File: config.mk
export PLATFORM = ihp-sg13g2
export DESIGN_NAME = instr_decode_ctrl
export DESIGN_NICKNAME = d
export VERILOG_FILES = /design/src/rtl/instr_decode_ctrl.sv
export SDC_FILE = /design/constraint.sdc
export NUM_CORES = 1
export LEC_CHECK = 0
export BUFFER_PORTS_ARGS = -buffer_cell sg13g2_buf_2
export CORE_MARGIN = 18
export CORE_UTILIZATION = 35
export CTS_BUF_LIST = sg13g2_buf_8
export CTS_CLUSTER_SIZE = 4
export DETAILED_ROUTE_END_ITERATION = 12
export PLACE_DENSITY_LB_ADDON = 0.15
export SLEW_MARGIN = 40
export SYNTH_ARGS = -nofsm -noshare
export SYNTH_HDL_FRONTEND = slang
export SYNTH_SLANG_ARGS = --single-unit
File: constraint.sdc
create_clock -name Clk -period 1.7 [get_ports Clk]
set_input_delay 0.17 -clock Clk [delete_from_list [all_inputs] [get_ports Clk]]
set_output_delay 0.17 -clock Clk [all_outputs]
set_load 0.01 [all_outputs]
File: src/rtl/instr_decode_ctrl.sv
// rtl/instr_decode_ctrl.sv - 16-bit instruction decoder and 3-state sequencer for the ALU datapath.
// Define PSR_LATCH_EN to latch ALU Flags into Psr on EXEC; otherwise Psr is tied to zero.
module instr_decode_ctrl #(
  parameter int IMM_W = 8,
  parameter int OP_W  = 5
) (
  input  logic            Clk,
  input  logic            Rst,
  input  logic            InstrValid,
  output logic            InstrReady,
  input  logic [15:0]     Instr,
  input  logic [4:0]      Flags,
  output logic [3:0]      RdestRegLoc,
  output logic [3:0]      RsrcRegLoc,
  output logic [15:0]     Imm,
  output logic            Imm_s,
  output logic [OP_W-1:0] OpCode,
  output logic            En,
  output logic            Illegal,
  output logic [4:0]      Psr
);

  typedef enum logic [1:0] {IDLE, DECODE, EXEC} state_t;
  state_t state;

  logic [IMM_W-1:0] immField;
  logic [3:0]       key;
  logic             immForm;
  logic             decLegal;
  logic             decCmp;
  logic             decNoFlags;
  logic [OP_W-1:0]  decOp;
  logic [15:0]      decImm;
  logic             enPending;

  // Immediate forms reuse the register-form opext encodings in the op field.
  always_comb begin
    immField   = Instr[IMM_W-1:0];
    immForm    = (Instr[15:12] != 4'b0000);
    key        = immForm ? Instr[15:12] : Instr[7:4];
    decLegal   = 1'b1;
    decCmp     = 1'b0;
    decNoFlags = 1'b0;
    decOp      = '0;
    decImm     = 16'($signed(immField));
    case (key)
      4'b0101: decOp = OP_W'(0);
      4'b1001: decOp = OP_W'(1);
      4'b1011: begin
        decOp  = OP_W'(2);
        decCmp = 1'b1;
      end
      4'b0001: begin
        decOp  = OP_W'(3);
        decImm = 16'(immField);
      end
      4'b0010: begin
        decOp  = OP_W'(4);
        decImm = 16'(immField);
      end
      4'b0011: begin
        decOp  = OP_W'(5);
        decImm = 16'(immField);
      end
      4'b1101: begin
        decOp      = OP_W'(6);
        decNoFlags = 1'b1;
      end
      4'b1111: begin
        if (immForm) begin
          decOp      = OP_W'(7);
          decImm     = 16'({immField, 8'h00});
          decNoFlags = 1'b1;
        end else begin
          decLegal = 1'b0;
        end
      end
      default: decLegal = 1'b0;
    endcase
  end

`ifdef PSR_LATCH_EN
  logic psrPending;
`else
  logic unusedFlags;
  assign unusedFlags = ^Flags;
  assign Psr = '0;
`endif

  // Decoded outputs are registered on the accept edge so they are stable for all of DECODE and EXEC.
  always_ff @(posedge Clk or posedge Rst) begin
    if (Rst) begin
      state       <= IDLE;
      InstrReady  <= 1'b1;
      RdestRegLoc <= '0;
      RsrcRegLoc  <= '0;
      Imm         <= '0;
      Imm_s       <= 1'b0;
      OpCode      <= '0;
      En          <= 1'b0;
      Illegal     <= 1'b0;
      enPending   <= 1'b0;
`ifdef PSR_LATCH_EN
      psrPending  <= 1'b0;
      Psr         <= '0;
`endif
    end else begin
      case (state)
        IDLE: begin
          En <= 1'b0;
          if (InstrValid && InstrReady) begin
            InstrReady <= 1'b0;
            state      <= DECODE;
            if (decLegal) begin
              RdestRegLoc <= Instr[11:8];
              RsrcRegLoc  <= Instr[3:0];
              OpCode      <= decOp;
              Imm_s       <= immForm;
              if (immForm) Imm <= decImm;
              enPending   <= !decCmp;
            end else begin
              Illegal   <= 1'b1;
              enPending <= 1'b0;
            end
`ifdef PSR_LATCH_EN
            psrPending <= decLegal && !decNoFlags;
`endif
          end
        end
        DECODE: begin
          En    <= enPending;
          state <= EXEC;
        end
        EXEC: begin
          En         <= 1'b0;
          InstrReady <= 1'b1;
          state      <= IDLE;
`ifdef PSR_LATCH_EN
          if (psrPending) Psr <= Flags;
`endif
        end
        default: begin
          En         <= 1'b0;
          InstrReady <= 1'b1;
          state      <= IDLE;
        end
      endcase
    end
  end

endmodule

Word-level counts from Yosys, hierarchy flattened:

Cells that the tools add are included.

* output and inout port bits: 38
* flip-flop bits (word level): 36

* equal/unequal tests: 10
* reductions and logical operators: 11
* muxes and demuxes: 13
* bitwise logic cells: 2

Operator list (count)
* case mux 16 bit (2 select lines): 1
* case mux 3 bit (7 select lines): 1
* equality test 4 bit, second input constant: 4
* equality test 4 x 2 -> 1 bit, second input constant: 2
* OR reduction 7 bit: 1
* AND reduction 3 bit: 2
* two-way mux 1 bit: 5
* equality test 4 x 1 -> 1 bit, second input constant: 1
* equality test 4 x 3 -> 1 bit, second input constant: 1
* two-way mux 4 bit: 1
* case mux 1 bit (2 select lines): 2
* case mux 2 bit (2 select lines): 1
* AND reduction 2 bit: 2
* AND reduction 4 bit: 1
* nonzero test 4 bit: 1
* two-way mux 3 bit: 1
* OR reduction 3 bit: 1
* equality test 2 x 1 -> 1 bit, second input constant: 1
* logical NOT 2 bit: 1
* two-way mux 2 bit: 1
* inequality test 2 bit, second input constant: 1
* NOT 1 bit: 2
* logical AND 1 bit: 1
* logical NOT 1 bit: 1

Depth between registers and ports, before layout:

Gate-level depths: netlist of run 1.

* depth after elaboration: 7
* mapped depth: 7

Worst setup path before layout of run 1:

Ideal clock, no wire load.

* kind: input -> register
* from: input Instr[14]
* to: register Imm[0]
* cell stages on the path: 6
* arrival: 0.921 ns
* path slack: 0.660 ns
* cell sequence: buf_4 -> nor2_2 -> nand4_1 -> a21oi_2 -> nor2_2 -> a21o_1

* longest elaborated chain between the ends: 6
* elaborated cells on any way between the ends: 16

Ends and longest elaborated chain
* from (decl): RTL line 11 `input logic [15:0] Instr,`
* nonzero test 4 bit: RTL line 39 `immForm = (Instr[15:12] != 4'b0000);`
* two-way mux 4 bit: RTL line 40 `key = immForm ? Instr[15:12] : Instr[7:4];`
* equality test 4 x 2 -> 1 bit, or another cell as far along: RTL line 46 `case (key)`
* OR reduction 7 bit (no line)
* case mux 1 bit (2 select lines): RTL line 46
* AND reduction 4 bit (no line)
* to (signal assigned): RTL line 119 `if (immForm) Imm <= decImm;`
* to (decl): RTL line 15 `output logic [15:0] Imm,`

Several ways; a longest one is shown, not always the timed one.
A chain may end at the register's enable or synchronous reset.

Worst setup path after layout of run 1:

* from: input Instr[5]
* to: register RdestRegLoc[3]

* longest elaborated chain between the ends: 5
* elaborated cells on any way between the ends: 12

Ends and longest elaborated chain
* two-way mux 4 bit *: RTL line 40
* equality test 4 x 2 -> 1 bit, or another cell as far along: RTL line 46
* OR reduction 7 bit (no line)
* case mux 1 bit (2 select lines) *: RTL line 46
* AND reduction 3 bit (no line) *
* to (signal assigned): RTL line 115 `RdestRegLoc <= Instr[11:8];`
* to (decl): RTL line 13 `output logic [3:0] RdestRegLoc,`

Mark *: on every way between the ends. The rest lies on a longest branch, timed or not.

==> results.py, run 1 <==
metrics = {
    "global_route": {
        "grt_antenna_before_repair": 0,
        "overflow": 0,
        "grt_pass1_wl_um": 9460,
        "grt_max_degree": 9,
        "grt_pass1_vias": 1426,
        "grt_util_all_layers_pct": 5.46,
    },
    "worst_setup_path": {
        "rr_startpoint": "state[1]$_DFFE_PP0P_",
        "worstSetupEndpointType": "flop",
        "critPathMaxFanout": 7,
        "worst_ep_required_time_ns": 1.75,
        "r2r_setup_slack_ns": 0.56,
        "worstPathArrival_ns": 1.21,
        "ff2ff_path_depth": 4,
        "path_class": "input pin to flop",
        "critPathLaunchType": "input pin",
        "timing.rr.end": "RdestRegLoc[3]$_DFFE_PP0P_",
    },
    "hold_path": {
        "min_path_type": "input pin to flop",
        "whs_path_depth": 3,
        "min_to": "Imm[10]$_DFFE_PP0P_",
        "hp-start": "Instr[2]",
    },
    "logic_synthesis": {
        "synth_cells": 159,
        "synthTopCellsByArea": "dfrbpq_1, mux2_1, a21o_1",
        "synth_seq_cells": 34,
        "synth_area_leader_cell": "dfrbpq_1",
        "avgSynthCellArea_sq_um": 18.6,
        "netlist_area_sq_um": 2960,
        "synth_top_area_share_pct": 56.4,
        "yosysSeqAreaShare_pct": 56.4,
        "yosys_warnings": 1,
        "synth_cell_types": 26,
    },
    "floorplan": {
        "nWellTaps": 0,
        "die_area_sq_um": 16400,
        "io_pins": 62,
        "fp.dieH_um": 128,
        "row_count": 24,
        "start_util_pct": 35.7,
        "fp.coreArea_sq_um": 8270,
        "die_x_um": 128,
    },
    "sta": {
        "finalHoldWorstSlack_ns": 0.190,
        "fin_setup_tns_ns": 0,
        "finalSetupViolCount": 0,
        "timing.slew.headroom_pct": 90.2,
        "slew_violations": 0,
        "period_needed_ns": 1.16,
        "drv_fanout": 0,
        "tightest_slew_ns": 0.246,
        "period_share_pct": 68.5,
        "fin_skew_ns": 0.00169,
        "clock.fmax_mhz": 859,
        "hold_viol_final": 0,
        "grt_setup_unrepaired": "false",
    },
    "route": {
        "drtIter0Drc": 71,
        "drt-total-wl_um": 6040,
        "wire_per_inst_um": 26.4,
        "ant_nets": 0,
        "wl_metal4_um": 114,
        "remaining_drc_errors": 0,
        "num_vias": 1277,
        "wl_metal3_um": 2600,
        "via_per_inst": 5.58,
        "wl_metal2_um": 3320,
        "drtPass1Iterations": 4,
    },
    "pwr": {
        "power_density_nw_per_um2": 832,
        "p_leak_nw": 303,
        "irDropWorstVdd_uv": 3100,
    },
    "clocking": {
        "ctsResizeCount": 0,
        "cts_setup_buffers": 0,
        "hold_buffers": 0,
        "cts-root-buf": "buf_8",
        "cts_tree": "built",
        "clockBufferDepth": 2,
        "cts.clk_slew.worst_paths_ns": 0.03,
        "cts_buffers": 9,
        "clock_latency_ns": 0.17,
        "h-tree-depth": 3,
        "cts.sinks": 34,
    },
    "placement": {
        "globalplace.congestion": 0.520,
        "hpwl_um": 4890,
        "io_buffers": 49,
    },
    "run": {
        "max-cap-violations": 0,
    },
    "outcome": {
        "status": "completed",
    },
    "final_layout": {
        "nets": 249,
        "postLayoutCoreUtil_pct": 44.3,
        "antenna_cells": 0,
        "area_growth_pct": 24.0,
        "final_common_cell": "buf_2",
        "final_cell_mix": "buf_2, dfrbpq_1, inv_1",
        "drive_gt1_share_pct": 29.7,
        "fillers": 533,
    },
}
[state kept, by name, summed over array words and instances, names as in the netlist]
| name | count |
|---|---|
| En | 1 |
| RsrcRegLoc | 4 |
| Illegal | 1 |
| OpCode | 3 |
| RdestRegLoc | 4 |
| enPending | 1 |
| InstrReady | 1 |
| state | 2 |
| Imm | 16 |
| Imm_s | 1 |
[worst max path at each step]
stage	to	startpoint	slack [ns]
after floorplan	Imm[0]$_DFFE_PP0P_	Instr[14]	0.66
after global placement	RdestRegLoc[2]$_DFFE_PP0P_	Instr[5]	0.35
after detailed placement	RsrcRegLoc[0]$_DFFE_PP0P_	Instr[5]	0.34
after CTS	RdestRegLoc[3]$_DFFE_PP0P_	state[1]$_DFFE_PP0P_	0.51
after global routing	RdestRegLoc[3]$_DFFE_PP0P_	Instr[5]	0.43
final	RdestRegLoc[3]$_DFFE_PP0P_	Instr[5]	0.54
[metal layers]
metal	vias to the layer above	share of wire, %	track usage (%)
Metal3	16	43	8.33
Metal5	-	0	0
Metal1	688	-	-
Metal2	573	55	14.2
Metal4	0	1.9	0
[cells by family after synthesis]
| logic type | Yosys count | synth area share [%] |
|---|---|---|
| buffers and inverters | 25 | 6.32 |
| muxes | 14 | 8.60 |
| DFF | 34 | 56.4 |
| AOI/OAI and AO/OA | 35 | 13.1 |
| and+or+nand+nor | 50 | 15.3 |
| other | 1 | 0.246 |
[power breakdown]
part | internal (W) | switching [W]
clock | 0.000398 | 0.000230
combinational | 0.000398 | 0.000327
sequential | 0.00158 | 0.000116
[synthesized netlist by cell type (all sizes together)]
cell	number
dfrbpq	34
inv	14
mux2	14
a21o	12
and2	11
buf	11
nand2	11
a22oi	9
a21oi	8
nor2	7
o21ai	6
nor2b	5
nand2b	4
nand3	3
or2	3
nand4	2
nor4	2
nand3b	1
nor3	1
tielo	1
[final cells by class]
cell class	instances	area [sq um]	area share [%]
multi-input combinational	99	1100	29.9
tie	7	50.8	1.39
timing repair buffer	60	530	14.5
clock inverter	6	32.7	0.891
inverter	14	78.0	2.13
clock buffer	9	212	5.79
sequential	34	1670	45.4
[metrics by stage]
step	cell area, sq um	setup WS, ns	total power (W)	cells
final	3670	0.535	0.00305	229
after global routing	3670	0.434	0.00321	229
after CTS	3670	0.508	0.00309	229
after detailed placement	3420	0.336	0.00245	214
after global placement	3420	0.353	0.00242	214
after floorplan	3000	0.660	0.00208	165
[critical path: stages]
cell and delay (ns):
buf_2 0.09, nor2b_1 0.18, o21ai_1 0.09, a22oi_1 0.10, nand3_1 0.24, buf_2 0.20, mux2_1 0.15
(Power assumes the default switching activity.)
==> run 2, diff against run 1 <==
ABC_AREA = 1   (was not set)
clock period = 1 ns   (was 1.7 ns; I/O delays follow)
==> results.py, run 2 <==
metrics = {
    "logic_synthesis": {
        "synth_area_leader_cell": "dfrbpq_1",
        "synthFlopType": "dfrbpq_1",
        "yosysSeqAreaShare_pct": 54.8,
        "synthTopCellsByArea": "dfrbpq_1, nand2_1, nand4_1",
        "synth.top_cells.by_count": "nand2_1, dfrbpq_1, inv_1, nand4_1, o21ai_1",
        "synth_top_area_share_pct": 54.8,
        "yosys_warnings": 1,
        "synth_most_common_cell": "nand2_1",
        "synth_seq_cells": 34,
        "netlist_area_sq_um": 3040,
        "synth_cell_types": 21,
        "avgSynthCellArea_sq_um": 15.2,
        "synth_cells": 200,
    },
    "sta": {
        "clock.fmax_mhz": 866,
        "fin_skew_ns": 0.00107,
        "timing.slew.headroom_pct": 90.7,
        "layout_setup_ws_ns": -0.154,
        "period_needed_ns": 1.15,
        "drv_fanout": 0,
        "grt_setup_unrepaired": "true",
        "hold_viol_final": 0,
        "slew_violations": 0,
        "finalSetupViolCount": 30,
        "tightest_slew_ns": 0.233,
        "fin_setup_tns_ns": -4.02,
        "period_share_pct": 115,
    },
    "global_route": {
        "grt_util_all_layers_pct": 6.07,
        "overflow": 0,
        "grt_pass1_wl_um": 10900,
        "grt_antenna_before_repair": 0,
        "grt_max_degree": 9,
        "grt_pass1_vias": 1725,
    },
    "final_layout": {
        "antenna_cells": 0,
        "multi_input_area_sq_um": 1230,
        "drive_gt1_share_pct": 35.2,
        "regMostFlops": "Imm",
        "final_cell_mix": "buf_1, buf_2, nand2_1",
        "top_regs": "Imm: 16 flops, RdestRegLoc: 4 flops, RsrcRegLoc: 4 flops",
        "nets": 350,
        "area_growth_pct": 52.7,
        "fillers": 512,
        "largest_reg_flops": 16,
        "final_common_cell": "buf_1",
        "final-seq-area_sq_um": 1670,
    },
    "worst_setup_path": {
        "path_class": "input pin to flop",
        "worstPathArrival_ns": 1.20,
        "ff2ff_path_depth": 8,
        "critPathLaunchType": "input pin",
        "worstSetupEndpointType": "flop",
        "worst_ep_required_time_ns": 1.05,
        "critPathMaxFanout": 6,
    },
    "hold_path": {
        "whs_path_depth": 3,
        "min_path_type": "input pin to flop",
    },
    "clocking": {
        "clockBufferDepth": 2,
        "cts_tree": "built",
        "h-tree-depth": 3,
        "cts_buffers": 9,
        "cts.sinks": 34,
        "cts.clk_slew.worst_paths_ns": 0.03,
        "cts-root-buf": "buf_8",
        "clock_latency_ns": 0.17,
    },
    "route": {
        "drt-total-wl_um": 7020,
        "wire_per_inst_um": 21.3,
        "ant_nets": 0,
        "num_vias": 1619,
        "drtPass1Iterations": 4,
        "via_per_inst": 4.91,
        "remaining_drc_errors": 0,
        "drtIter0Drc": 112,
    },
    "floorplan": {
        "die_x_um": 129,
        "fp.dieH_um": 129,
        "nWellTaps": 0,
        "row_count": 24,
        "die_area_sq_um": 16700,
        "start_util_pct": 36.1,
        "fp.coreArea_sq_um": 8400,
        "io_pins": 62,
    },
    "outcome": {
        "violations": "negative setup slack",
        "status": "finished, violations left",
    },
    "pwr": {
        "p_sw_share_pct": 16.0,
        "irDropWorstVdd_uv": 5040,
        "p_int_w": 0.00260,
        "p_switching_w": 0.000495,
        "p_comb_share_pct": 7.2,
        "p_leak_nw": 260,
        "power_density_nw_per_um2": 668,
        "power_frac_seq_pct": 58.7,
        "p_clk_share_pct": 34.1,
    },
    "run": {
        "max-cap-violations": 0,
    },
    "placement": {
        "hpwl_um": 5220,
        "io_buffers": 49,
        "preCtsSetupSlack_ns": -0.335,
        "globalplace.congestion": 0.526,
    },
}
-- run 2: cell count changes after synthesis, moves of 4 or more --
cell     before  now
nand3_1       3    8
o21ai_1       6   15
a21o_1       12    0
and2_1       11    2
mux2_1       14    0
a21oi_1       6    1
inv_1        13   17
a22oi_1       9    1
nand4_1       2   16
nand2_1      10   67
-- run 2: power by group through the flow --
stage | clock, W | sequential (W) | combinational, W
2_1_floorplan | 0 | 0.00183 | 0.0000938
3_5_place_dp | 0 | 0.00183 | 0.000165
4_1_cts | 0.00108 | 0.00182 | 0.000215
3_3_place_gp | 0 | 0.00183 | 0.000162
6_report | 0.00106 | 0.00182 | 0.000223
5_1_grt | 0.00115 | 0.00182 | 0.000248
-- run 2: critical path: stages --
cell	delay, ns
buf_16	0.06
nor2_2	0.09
nand3_1	0.11
nand2_2	0.07
inv_2	0.04
o21ai_1	0.10
nand3_1	0.24
nand3_1	0.14
buf_2	0.14
nand2_1	0.06
nand2_1	0.04
-- run 2: cell families (layout without fill, tap and decap cells) --
kind of cell,after synthesis,after routing,share of synthesized area [%]
and+or+nand+nor,114,114,31.2
DFF,34,34,54.8
buffers and inverters,34,158,8.54
AOI/OAI and AO/OA,17,17,5.14
other,1,7,0.239
-- run 2: timing repair --
action	in CTS	in global routing
gates resized for setup	26	24
setup buffers	31	3
hold buffers	0	0
endpoints found under the setup margin	30	30
pin swaps	15	12
-- run 2: layer usage --
metal,up-vias,GRT usage [%],wire length (um)
Metal1,916,-,-
Metal2,684,15.9,4010
Metal3,19,9.21,2950
Metal4,0,0,68
Metal5,-,0,0
-- run 2: per-stage QoR --
step                      total power, W  area, sq um  std cells  utilization [%]  hold WS (ns)
after floorplan                  0.00193         3110        206                -         0.209
after detailed placement         0.00200         3800        290             45.2         0.268
final                            0.00310         4640        330             55.2         0.110
after global routing             0.00321         4640        330             55.2        0.0984
after CTS                        0.00311         4430        334             52.7         0.103
after global placement           0.00200         3800        290             45.2         0.268
-- run 2: final timing paths --
path | from | endpoint | slack (ns)
max | Instr[14] | Imm[5]$_DFFE_PP0P_ | -0.15
max in group asynchronous | Rst | state[1]$_DFFE_PP0P_ | 0.46
max reg2reg | InstrReady$_DFFE_PP1P_ | Imm[5]$_DFFE_PP0P_ | -0.04
min reg2reg | state[1]$_DFFE_PP0P_ | state[1]$_DFFE_PP0P_ | 0.28
min | Instr[11] | RdestRegLoc[3]$_DFFE_PP0P_ | 0.11
min in group asynchronous | Rst | RdestRegLoc[3]$_DFFE_PP0P_ | 0.29
-- run 2: final cells by class --
cell class,count,area share (%)
clock inverter,6,0.704
multi-input combinational,131,26.4
inverter,17,2.07
timing repair buffer,126,29.2
tie,7,1.10
clock buffer,9,4.58
sequential,34,35.9
==> run 3, diff against run 2 <==
HOLD_SLACK_MARGIN = 0.15   (was not set)
==> results.py, run 3 (same netlist as run 2, synthesis figures left out) <==
metrics = {
    "clocking": {
        "cts.sinks": 34,
        "cts_tree": "built",
        "clock_latency_ns": 0.17,
        "cts.clk_slew.worst_paths_ns": 0.02,
        "cts-root-buf": "buf_8",
        "clockBufferDepth": 2,
        "cts_buffers": 9,
        "h-tree-depth": 3,
    },
    "global_route": {
        "grt_max_degree": 9,
        "grt_util_all_layers_pct": 6.22,
        "grt_pass1_wl_um": 11100,
        "grt_pass1_vias": 1750,
        "overflow": 0,
        "grt_antenna_before_repair": 0,
    },
    "final_layout": {
        "drive_gt1_share_pct": 37.8,
        "multi_input_area_sq_um": 1270,
        "area_growth_pct": 56.8,
        "final_cell_mix": "buf_1, buf_2, nand2_2",
        "nets": 361,
        "final_common_cell": "buf_1",
        "final-seq-area_sq_um": 1670,
        "antenna_cells": 0,
        "regMostFlops": "Imm",
        "largest_reg_flops": 16,
        "postLayoutCoreUtil_pct": 56.7,
        "top_regs": "Imm: 16 flops, RdestRegLoc: 4 flops, RsrcRegLoc: 4 flops",
        "fillers": 491,
    },
    "worst_setup_path": {
        "cp_top_family": "simple AND/OR/NAND/NOR gates",
        "crit_buf_inv": 5,
        "critPathMaxStageDelay_ns": 0.22,
        "cp_slowest_cell": "nand3_1",
        "crit_top_cell": "nand2_2",
        "path_class": "input pin to flop",
        "worstPathArrival_ns": 1.20,
        "critPathLaunchType": "input pin",
        "worst_ep_required_time_ns": 1.04,
        "path_cells": "buf_16, nor2_2, nand3_1, nand2_2, inv_2, o21ai_1, nand3_1, buf_1, nand2_2, buf_8, buf_8, nand2_2, o21ai_1",
        "critPathMaxFanout": 6,
        "worstSetupEndpointType": "flop",
    },
    "pwr": {
        "irDropWorstVdd_uv": 5220,
        "power_frac_seq_pct": 58.4,
        "p_leak_nw": 257,
        "power_density_nw_per_um2": 654,
        "p_int_w": 0.00262,
        "p_clk_share_pct": 33.8,
        "p_sw_share_pct": 15.9,
        "p_comb_share_pct": 7.9,
        "p_switching_w": 0.000494,
        "power_w": 0.00311,
    },
    "floorplan": {
        "row_count": 24,
        "nWellTaps": 0,
        "fp.dieH_um": 129,
        "die_x_um": 129,
        "start_util_pct": 36.1,
        "die_area_sq_um": 16700,
        "fp.coreArea_sq_um": 8400,
        "io_pins": 62,
    },
    "sta": {
        "timing.slew.headroom_pct": 92.0,
        "grt_setup_unrepaired": "true",
        "drv_fanout": 0,
        "slew_violations": 0,
        "tightest_slew_ns": 0.200,
        "period_needed_ns": 1.17,
        "fin_skew_ns": 0.00127,
        "clock.fmax_mhz": 857,
        "finalSetupViolCount": 30,
        "period_share_pct": 117,
        "layout_setup_ws_ns": -0.166,
        "hold_viol_final": 0,
    },
    "run": {
        "max-cap-violations": 0,
    },
    "route": {
        "drtPass1Iterations": 4,
        "wl_metal4_um": 223,
        "remaining_drc_errors": 0,
        "via_per_inst": 4.96,
        "wl_metal2_um": 4010,
        "wl_metal3_um": 2960,
        "drtIter0Drc": 115,
        "num_vias": 1691,
        "drt-total-wl_um": 7190,
        "ant_nets": 0,
        "wire_per_inst_um": 21.1,
    },
    "outcome": {
        "status": "finished, violations left",
        "violations": "negative setup slack",
    },
    "placement": {
        "hpwl_um": 5220,
        "io_buffers": 49,
        "globalplace.congestion": 0.526,
    },
    "hold_path": {
        "min_path_type": "input pin to flop",
    },
}
-- run 3: cell count changes in the layout (fill, tap and decap cells not counted) --
cell           previous run  this run
buf_8                    15        20
dlygate4sd3_1             0         8
nand2_1                  40        28
buf_16                    6         2
nand2_2                  30        42
buf_1                    61        63
-- run 3: per-layer routing --
layer | global-route usage (%) | part of all wire (%) | up-vias
Metal1 | - | - | 943
Metal2 | 16.5 | 56 | 709
Metal3 | 9.27 | 41 | 39
Metal4 | 0 | 3.1 | 0
Metal5 | 0 | 0 | -
-- run 3: layout make-up --
type,instances,area share [%]
clock inverter,6,0.686
multi-input combinational,131,26.7
inverter,17,2.02
tie,7,1.07
clock buffer,9,4.46
timing repair buffer,137,30.1
sequential,34,35.0
-- run 3: through the flow --
stage | std cells | hold WS, ns | setup slack, ns | instance area [sq um] | setup TNS (ns)
detailed placement | 290 | 0.268 | -0.335 | 3800 | -9.35
CTS | 342 | 0.202 | -0.109 | 4560 | -2.70
floorplan | 206 | 0.209 | -0.0851 | 3110 | -1.81
global route | 341 | 0.207 | -0.257 | 4760 | -6.40
finish | 341 | 0.207 | -0.166 | 4760 | -4.19
global placement | 290 | 0.268 | -0.312 | 3800 | -8.53
-- run 3: power by group through the flow --
stage                     Sequential (W)  Combinational [W]  Clock, W
final                            0.00182           0.000245   0.00105
after global routing             0.00182           0.000271   0.00114
after CTS                        0.00182           0.000234   0.00108
after detailed placement         0.00183           0.000165         0
after global placement           0.00183           0.000162         0
after floorplan                  0.00183          0.0000938         0
-- run 3: repair_timing --
item,in CTS,in global routing
gates resized for setup,26,35
setup endpoints to repair,30,30
hold endpoints to repair,12,0
pin swaps,15,15
setup buffers,31,3
hold buffers,8,0
-- run 3: tightest hold or removal path: cells and delay by family --
kind                   cells  cell delay (ns)
buffers and inverters      2             0.14
AND/OR/NAND/NOR            2             0.10
-- run 3: final timing paths --
| path | depth (start not counted) | endpoint | slack (ns) | startpoint |
|---|---|---|---|---|
| max | 13 | RdestRegLoc[2]$_DFFE_PP0P_ | -0.17 | Instr[14] |
| min reg2reg | 1 | state[1]$_DFFE_PP0P_ | 0.27 | state[1]$_DFFE_PP0P_ |
| max in group asynchronous | 3 | state[1]$_DFFE_PP0P_ | 0.47 | Rst |
| max reg2reg | 8 | Imm[5]$_DFFE_PP0P_ | -0.06 | InstrReady$_DFFE_PP1P_ |
| min | 4 | Imm[6]$_DFFE_PP0P_ | 0.21 | Instr[6] |
| min in group asynchronous | 2 | RdestRegLoc[3]$_DFFE_PP0P_ | 0.28 | Rst |
